[config.mk]
export PLATFORM = asap7
export DESIGN_NAME = rob_top
export DESIGN_NICKNAME = d
export VERILOG_FILES = /design/src/rtl/rob_pkg.sv /design/src/rtl/rob_entry_array.sv /design/src/rtl/rob_top.sv
export SDC_FILE = /design/constraint.sdc
export NUM_CORES = 2
export LEC_CHECK = 0
export BUFFER_PORTS_ARGS = -buffer_cell BUFx2_ASAP7_75t_R
export CAP_MARGIN = 0
export CORE_MARGIN = 1
export CORE_UTILIZATION = 59
export CORNER = TC
export CTS_BUF_LIST = BUFx4_ASAP7_75t_R
export DETAILED_ROUTE_END_ITERATION = 16
export PLACE_DENSITY = 0.78
export SLEW_MARGIN = 20
export SYNTH_ARGS = -nofsm -noshare
export SYNTH_HDL_FRONTEND = slang
export SYNTH_HIERARCHICAL = 1
export SYNTH_MINIMUM_KEEP_SIZE = 0
export SYNTH_SLANG_ARGS = --single-unit
[constraint.sdc]
# times in ps, capacitances in fF
create_clock -name clk -period 660 [get_ports clk]
set_clock_uncertainty 20 [all_clocks]
set_input_delay 99 -clock clk [delete_from_list [all_inputs] [get_ports clk]]
set_output_delay 99 -clock clk [all_outputs]
set_load 1 [all_outputs]
[src/rtl/rob_pkg.sv]
// Shared types and width constants for the reorder buffer slice.
// The entry struct widths follow the package defaults; rob_top parameters default to the same values.
package rob_pkg;

    localparam int ARCHFILE_SIZE_DEF = 32;
    localparam int PHYSFILE_SIZE_DEF = 256;
    localparam int ROB_SIZE_DEF      = 128;

    localparam int AW_DEF    = $clog2(ARCHFILE_SIZE_DEF);
    localparam int PW_DEF    = $clog2(PHYSFILE_SIZE_DEF);
    localparam int RW_DEF    = $clog2(ROB_SIZE_DEF);
    localparam int PTR_W_DEF = RW_DEF + 1;

    typedef struct packed {
        logic              valid;
        logic              done;
        logic [AW_DEF-1:0] arch;
        logic [PW_DEF-1:0] phys;
        logic [PW_DEF-1:0] oldphys;
    } rob_entry_t;

endpackage

[src/rtl/rob_entry_array.sv]
// ROB entry storage: one allocate write port, one done-set port, one retire-clear port,
// a combinational head read port and a whole-array flush of the valid/done flags.
module rob_entry_array
    import rob_pkg::*;
#(
    parameter int ROB_SIZE = ROB_SIZE_DEF,
    parameter int RW       = $clog2(ROB_SIZE)
) (
    input  logic              clk,
    input  logic              rst,
    input  logic              i_flush,
    input  logic              i_wr_en,
    input  logic [RW-1:0]     i_wr_idx,
    input  logic [AW_DEF-1:0] i_wr_arch,
    input  logic [PW_DEF-1:0] i_wr_phys,
    input  logic [PW_DEF-1:0] i_wr_oldphys,
    input  logic              i_set_done,
    input  logic [RW-1:0]     i_done_idx,
    input  logic              i_clr_en,
    input  logic [RW-1:0]     i_clr_idx,
    input  logic [RW-1:0]     i_rd_idx,
    output rob_entry_t        o_rd_data
);

    logic [ROB_SIZE-1:0] r_valid;
    logic [ROB_SIZE-1:0] r_done;
    logic [AW_DEF-1:0]   r_arch    [ROB_SIZE];
    logic [PW_DEF-1:0]   r_phys    [ROB_SIZE];
    logic [PW_DEF-1:0]   r_oldphys [ROB_SIZE];

    // Valid/done flags; allocation is written last so a fresh entry always starts not-done.
    always_ff @(posedge clk) begin
        if (!rst || i_flush) begin
            r_valid <= '0;
            r_done  <= '0;
        end else begin
            if (i_set_done && r_valid[i_done_idx]) begin
                r_done[i_done_idx] <= 1'b1;
            end
            if (i_clr_en) begin
                r_valid[i_clr_idx] <= 1'b0;
                r_done[i_clr_idx]  <= 1'b0;
            end
            if (i_wr_en) begin
                r_valid[i_wr_idx] <= 1'b1;
                r_done[i_wr_idx]  <= 1'b0;
            end
        end
    end

    // Payload fields carry no reset; they are only observed while the valid flag is set.
    always_ff @(posedge clk) begin
        if (i_wr_en) begin
            r_arch[i_wr_idx]    <= i_wr_arch;
            r_phys[i_wr_idx]    <= i_wr_phys;
            r_oldphys[i_wr_idx] <= i_wr_oldphys;
        end
    end

    // Head read port.
    always_comb begin
        o_rd_data         = '0;
        o_rd_data.valid   = r_valid[i_rd_idx];
        o_rd_data.done    = r_done[i_rd_idx];
        o_rd_data.arch    = r_arch[i_rd_idx];
        o_rd_data.phys    = r_phys[i_rd_idx];
        o_rd_data.oldphys = r_oldphys[i_rd_idx];
    end

endmodule

[src/rtl/rob_top.sv]
// Reorder buffer: in-order allocate, out-of-order finish, in-order single retire per cycle,
// and a full flush on exception. Pointers carry an extra wrap bit to tell full from empty.
module rob_top
    import rob_pkg::*;
#(
    parameter int ARCHFILE_SIZE = ARCHFILE_SIZE_DEF,
    parameter int PHYSFILE_SIZE = PHYSFILE_SIZE_DEF,
    parameter int ROB_SIZE      = ROB_SIZE_DEF,
    localparam int AW           = $clog2(ARCHFILE_SIZE),
    localparam int PW           = $clog2(PHYSFILE_SIZE),
    localparam int RW           = $clog2(ROB_SIZE)
) (
    input  logic          clk,
    input  logic          rst,
    input  logic          uop_update,
    input  logic [AW-1:0] uop_dest_arch_in,
    input  logic [PW-1:0] uop_dest_phys_in,
    input  logic [PW-1:0] uop_dest_oldphys_in,
    input  logic          except,
    input  logic          uop_finish,
    input  logic [RW-1:0] uop_finish_rob_entry,
    output logic          retire_uop,
    output logic [AW-1:0] uop_dest_arch_out,
    output logic [PW-1:0] uop_dest_phys_out,
    output logic [PW-1:0] uop_dest_oldphys_out,
    output logic [RW-1:0] next_rob_entry,
    output logic          rob_full
);

    localparam logic [RW:0] PTR_ONE = (RW+1)'(1);

    logic [RW:0] r_head;
    logic [RW:0] r_tail;
    rob_entry_t  w_head_entry;
    logic        w_full;
    logic        w_empty;
    logic        w_alloc;
    logic        w_finish;
    logic        w_retire;

    assign w_full  = (r_head[RW-1:0] == r_tail[RW-1:0]) && (r_head[RW] != r_tail[RW]);
    assign w_empty = (r_head == r_tail);

    // Exception dominates: it suppresses every other state change in its cycle.
    always_comb begin
        w_alloc  = 1'b0;
        w_finish = 1'b0;
        w_retire = 1'b0;
        if (except) begin
            w_alloc  = 1'b0;
            w_finish = 1'b0;
            w_retire = 1'b0;
        end else begin
            w_alloc  = uop_update && !w_full;
            w_finish = uop_finish;
            w_retire = !w_empty && w_head_entry.valid && w_head_entry.done;
        end
    end

    // Head/tail pointers; natural overflow of the RW+1 bit pointer toggles the wrap bit.
    always_ff @(posedge clk) begin
        if (!rst || except) begin
            r_head <= '0;
            r_tail <= '0;
        end else begin
            if (w_alloc) begin
                r_tail <= r_tail + PTR_ONE;
            end
            if (w_retire) begin
                r_head <= r_head + PTR_ONE;
            end
        end
    end

    rob_entry_array #(
        .ROB_SIZE (ROB_SIZE),
        .RW       (RW)
    ) u_entries (
        .clk          (clk),
        .rst          (rst),
        .i_flush      (except),
        .i_wr_en      (w_alloc),
        .i_wr_idx     (r_tail[RW-1:0]),
        .i_wr_arch    (uop_dest_arch_in),
        .i_wr_phys    (uop_dest_phys_in),
        .i_wr_oldphys (uop_dest_oldphys_in),
        .i_set_done   (w_finish),
        .i_done_idx   (uop_finish_rob_entry),
        .i_clr_en     (w_retire),
        .i_clr_idx    (r_head[RW-1:0]),
        .i_rd_idx     (r_head[RW-1:0]),
        .o_rd_data    (w_head_entry)
    );

    // Retire port shows the head payload only while it retires.
    always_comb begin
        retire_uop           = w_retire;
        uop_dest_arch_out    = '0;
        uop_dest_phys_out    = '0;
        uop_dest_oldphys_out = '0;
        if (w_retire) begin
            uop_dest_arch_out    = w_head_entry.arch;
            uop_dest_phys_out    = w_head_entry.phys;
            uop_dest_oldphys_out = w_head_entry.oldphys;
        end else begin
            uop_dest_arch_out    = '0;
            uop_dest_phys_out    = '0;
            uop_dest_oldphys_out = '0;
        end
    end

    assign next_rob_entry = r_tail[RW-1:0];
    assign rob_full       = w_full;

endmodule

Word-level counts from Yosys, hierarchy flattened --
Memory sizes are Yosys's and may differ from the RTL's. A register that Yosys moved wholly into a read port is not among the register bits. Cells that the tools add are included.
Cells by class: divide/modulo/power cells 0, reduce and logical (&&, ||, !) cells 12, $lt $le $gt $ge 6, add/subtract/negate cells 2, $mul 0, shift-type cells 0, eq/ne operators 3, muxes and demuxes 34, bitwise operators 7
Operators by type and width (number):
- two-way mux 128 bit | 8
- bitwise AND 128 bit | 3
- NOT 128 bit | 2
- OR 128 bit | 2
- two-way mux 7 bit | 6
- less-than comparator 7 x 8 -> 1 bit (second input constant) | 3
- binary-select mux 1 bit (select 7 bit) | 3
- demux 1 bit (select 7 bit) | 3
- >= comparator 7 x 1 -> 1 bit (second input constant) | 3
- adder 8 x 1 -> 8 bit (second input constant) | 2
- two-way mux 8 bit | 2
- two-way mux 1 bit | 11
- equality test 8 bit | 1
- logical AND 1 bit | 8
- equality test 7 bit | 1
- two-way mux 5 bit | 1
- zero test 1 bit | 3
- logical OR 1 bit | 1
- inequality test 1 bit | 1
Storage, ports and cells: memories 3, memory bits (writable) 2688, word-level logic and storage cells 71, bits in read-only memories 0, latch bits 0, register bits after elaboration 272
Memories:
- u_entries.r_oldphys | depth 128, bits a word 8, read ports 1, clocked after memory_dff 1, wr ports 1, RTL line rob_entry_array.sv:29 | logic [PW_DEF-1:0] r_oldphys [ROB_SIZE];
- u_entries.r_phys | depth 128, bits a word 8, read ports 1, clocked after memory_dff 1, wr ports 1, RTL line rob_entry_array.sv:28 | logic [PW_DEF-1:0] r_phys [ROB_SIZE];
- u_entries.r_arch | depth 128, bits a word 5, read ports 1, clocked after memory_dff 1, wr ports 1, RTL line rob_entry_array.sv:27 | logic [AW_DEF-1:0] r_arch [ROB_SIZE];

Longest topological paths before layout --
depth after elaboration 12, depth in mapped cells 24, depth with buffers taken out 18

Modules after synthesis --
Netlist, hierarchy kept.
Modules (own cells, without submodules):
- rob_entry_array | cells each 16417, area an instance 2058.186 µm², times used 1
- rob_top | cells each 138, area an instance 16.023 µm², times used 1

Worst setup path before layout --
OpenSTA, ideal clock, no wires.
kind reg2reg, start point reg r_head[0], end point reg u_entries.r_done[124], buffers on the path 8, arrival 689.9 ps, slack -70.6 ps, period minus slack after synthesis 730.6 ps, cell stages (with the launch flop) 23, required time 619.3 ps, cell sequence DFFHQNx1 -> INVx1 -> BUFx2 -> BUFx3 -> BUFx2 -> BUFx2 -> BUFx2 -> OA211x2 -> OA21x2 -> OR3x1 -> OA211x2 -> OR3x1 -> AO31x2 -> NAND3x1 -> AO21x2 -> INVx4 -> BUFx3 -> AND2x2 -> AND3x1 -> BUFx2 -> BUFx2 -> AO221x1 -> AOI21x1
RTL lines:
- from (decl) | RTL line rob_top.sv:32 | logic [RW:0] r_head;
- from (signal assigned) | RTL line rob_top.sv:70 | r_head <= r_head + PTR_ONE;
- to (signal assigned) | RTL line rob_entry_array.sv:35 | r_done <= '0;
- to (signal, indexed assignment) | RTL line rob_entry_array.sv:38 | r_done[i_done_idx] <= 1'b1;
- to (signal, indexed assignment) | RTL line rob_entry_array.sv:42 | r_done[i_clr_idx] <= 1'b0;
- to (decl) | RTL line rob_entry_array.sv:26 | logic [ROB_SIZE-1:0] r_done;

Worst setup path after layout --
start point reg r_head[1], end point out uop_dest_phys_out[4]
Between the ends: cells in the longest elaborated chain, start to end 6, elaborated cells on any way between the ends 10
Ends and longest elaborated chain:
- binary-select mux 1 bit (select 7 bit) / equality test 8 bit (equally long branches) | RTL line rob_entry_array.sv:63, rob_top.sv:42
- two-way mux 1 bit (not written as such) / zero test 1 bit (equally long branches) | RTL line rob_entry_array.sv:63, rob_top.sv:56
- logical AND 1 bit | RTL line rob_top.sv:56 | w_retire = !w_empty && w_head_entry.valid && w_head_entry.done;
- logical AND 1 bit * | RTL line rob_top.sv:56
- two-way mux 1 bit * | RTL line rob_top.sv:49 | if (except) begin
- two-way mux 8 bit * | RTL line rob_top.sv:101 | if (w_retire) begin
- to (decl) | RTL line rob_top.sv:24 | output logic [PW-1:0] uop_dest_phys_out,
Mark *: on every way between the ends. The rest lies on a longest branch, timed or not. The select of a mux whose other input is x is not followed.

==> flow_metrics.tcl <==
set metrics [dict create \
    final.period_utilization 1.28 \
    avgSynthCellArea_sq_um 0.125 \
    ys_warn_count 33 \
    cp-end-kind "primary output" \
    route.detailed.drc 0 \
    worstMarginPinSlew_ps 247 \
    pre_cts_ws_ps -19.4 \
    path_buf_inv 6 \
    hold_path_class "input port to flip-flop" \
    final_cell_mix "AO21x1, DFFHQNx1, NOR2x1" \
    synth_area_sq_mm 0.00207 \
    finalInstanceArea_sq_mm 0.00217 \
    slew_headroom 0.228 \
    busiest_layer "M2" \
    m3_usage 0.324 \
    grt_util_m4 0.0498 \
    htree_levels 6 \
    fin_hold_ws_ps 24.4 \
    grt_max_degree 125 \
    drv_cap 0 \
    clk_path_buf_depth 4 \
    grt_pass1_vias 130000 \
    groute.usage.overall 0.164 \
    setup_violations 260 \
    violations "negative setup slack" \
    start_util 0.592 \
    die_w_microns 61.3 \
    m2_usage 0.388 \
    cts_num_sinks 2960 \
    worst-endpoint-arrival_ps 725 \
    finalHoldViolations 0 \
    utilization 0.619 \
    cp-start-kind "flip-flop" \
    critical_path_class "flip-flop to primary output" \
    rsz0062_at_grt "yes" \
    leakage_nw 2340 \
    core_area_sq_mm 0.00350 \
    syn2layout_area_growth_pct 4.56 \
    vdd_drop_max_uv 1940 \
    dp_hpwl_microns 32000 \
    ios 63 \
    drtPass1Iterations 5 \
    path_max_fanout 85 \
    die_area_sq_mm 0.00376 \
    drt.antenna.violating_nets 0 \
    yosysUniqueCellTypes 41 \
    maxSlewViolCount 0 \
    cts_tree "done" \
    path_cells "BUFx6f, INVx5, BUFx16f, BUFx16f, BUFx24, OA211x2, OR3x1, AO21x1, OA211x2, OR3x1, OA21x2, AO21x1, AND2x2, BUFx3" \
    wire_per_inst_microns 3.14 \
    status "finished, violations left" \
    cp_slowest_stage_delay_ps 73 \
    period_needed_ps 844 \
    finalWeightedCongestion 0.622 \
    synth.net_count 16600 \
    p_per_area_mw_per_mm2 4470 \
    wirelength_microns 54400 \
    timing.final.ws_setup_ps -184 \
    synthArstFlopShare 0 \
    reg2reg_slack_ps -60 \
    ys_seq_elements 2960 \
    overflow 0 \
    root_buffer "BUFx4" \
    required_ps 541 \
    synth_cells 16600 \
    via_per_inst 8.72 \
    layout_commonest_cell "AO21x1" \
    numCtsBuffers 523 \
    nets 16400 \
    clk_pin_slew_ps 19 \
    post_dp_cell_area_sq_mm 0.00205 \
    synthFlopType "DFFHQNx1" \
    num_antenna_cells 0 \
    cpMaxStageDelayCell "OA211x2" \
    die_height_microns 61.3 \
    clk-insertion-delay-late_ps 175 \
    drive_gt1_frac 0.264 \
    path_delay_family "compound AO/OA/AOI/OAI gates" \
    num_rows 219 \
    drt_iter0_drc 3817 \
    grt_pass1_wl_microns 77300 \
    io_buffers 62 \
    timing.fmax_ghz 1.18 \
    synth-seq-area-share 0.416 \
    vias 151000 \
]
sequential cells by signal, summed over array words and instances, names as in the netlist:
| signal | count |
|---|---|
| u_entries/r_done | 128 |
| u_entries/r_valid | 128 |
| r_tail | 8 |
| r_head | 8 |
| u_entries/r_arch | 640 |
| u_entries/r_oldphys | 1024 |
| u_entries/r_phys | 1024 |
final timing paths:
kind                            cells after the start            startpoint                   end
worst min-delay path                                7            uop_update             r_tail[0]
worst min register to register                      1  u_entries/r_done[59]  u_entries/r_done[59]
worst max register to register                     22             r_head[0]  u_entries/r_done[20]
worst max-delay path                               14             r_head[1]  uop_dest_phys_out[4]
worst reg2reg max path, stage by stage, from the launching register on:
cell and delay [ps]:
DFFHQNx2 83, INVx6 26, BUFx12f 26, CKINVDCx16 11
OA211x2 54, OR3x1 29, AO21x1 21, OA211x2 35
OR3x1 34, OA211x2 40, AO21x1 29, NAND3x1 24
AO21x2 30, INVx5 18, BUFx3 25, BUFx4f 23
AND2x4 27, AND3x4 38, BUFx6f 27, AO21x1 23
OR3x1 30, INVx1 10, AO21x1 15
metal layers:
layer,wire length [microns],vias to the layer above
M1,-,55400
M2,18200,81800
M3,25300,12200
M4,8840,1437
M5,1900,68
M6,133,10
M7,88,-
cell type report:
cell class                      count  area [sq um]
Multi-Input combinational cell  11300          1060
Timing Repair Buffer              919           112
Clock buffer                      731          74.6
Timing Repair inverter              7         0.773
Inverter                          603          27.7
Clock inverter                    102          6.84
Fill cell                       18200          1330
Sequential cell                  2960           863
Tap cell                          659          19.2
where the power goes:
| group | switching, W | internal (W) | total [W] |
|---|---|---|---|
| clock | 0.00198 | 0.00200 | 0.00399 |
| sequential | 0.0000223 | 0.00534 | 0.00536 |
| combinational | 0.000219 | 0.000129 | 0.000349 |
| total | 0.00222 | 0.00747 | 0.00970 |
cell families (layout without fill, tap and decap cells):
family | after synthesis | in the layout | synth area share
AO/OA/AOI/OAI | 6048 | 6048 | 0.288
AND/OR/NAND/NOR | 5270 | 5271 | 0.224
flip-flops | 2960 | 2960 | 0.416
buffers and inverters | 2267 | 2362 | 0.0718
XOR/XNOR | 10 | 10 | 0.000773
Yosys cell counts (3+ instances only):
master | number | share of area
OA31x2 | 4 | 0.00042
OA211x2 | 804 | 0.045
XNOR2x2 | 9 | 0.00070
OR3x1 | 265 | 0.011
AO31x2 | 8 | 0.00090
BUFx2 | 1633 | 0.057
INVx2 | 3 | 0.000084
NAND3x1 | 8 | 0.00062
AOI21x1 | 295 | 0.017
AND3x1 | 127 | 0.0054
AO21x1 | 4078 | 0.17
DFFHQNx1 | 2960 | 0.42
OR2x2 | 150 | 0.0063
AO221x1 | 168 | 0.012
OA22x2 | 8 | 0.00056
AO33x2 | 4 | 0.00028
INVx1 | 598 | 0.013
NAND2x1 | 627 | 0.026
AOI211x1 | 26 | 0.0022
OA21x2 | 309 | 0.015
OR4x1 | 56 | 0.0028
OR5x1 | 29 | 0.0016
AND4x1 | 15 | 0.00074
OAI22x1 | 224 | 0.016
AO22x1 | 8 | 0.00051
BUFx6f | 8 | 0.00056
AND2x2 | 1274 | 0.054
AO32x1 | 12 | 0.00067
NOR2x1 | 2715 | 0.11
OAI21x1 | 97 | 0.0055
BUFx3 | 20 | 0.00084
through the flow:
step / std cells / TNS (ps) / total power [W]
6_report: 17300 / -11483 / 0.00970
5_1_grt: 17300 / -13092 / 0.00988
4_1_cts: 17200 / -6302 / 0.00966
3_5_place_dp: 16200 / -211 / 0.00587
3_3_place_gp: 16200 / -247 / 0.00587
2_1_floorplan: 16600 / -27.5 / 0.00580
timing repair:
action	4_1_cts	5_1_grt
setup buffers	50	94
hold buffers	102	1
endpoints found under the setup margin	78	253
cloned	23	20
endpoints found under the hold margin	918	2
pin swaps	22	69
gates resized for setup	136	133
Note: power is estimated with default switching activity, not from simulation.
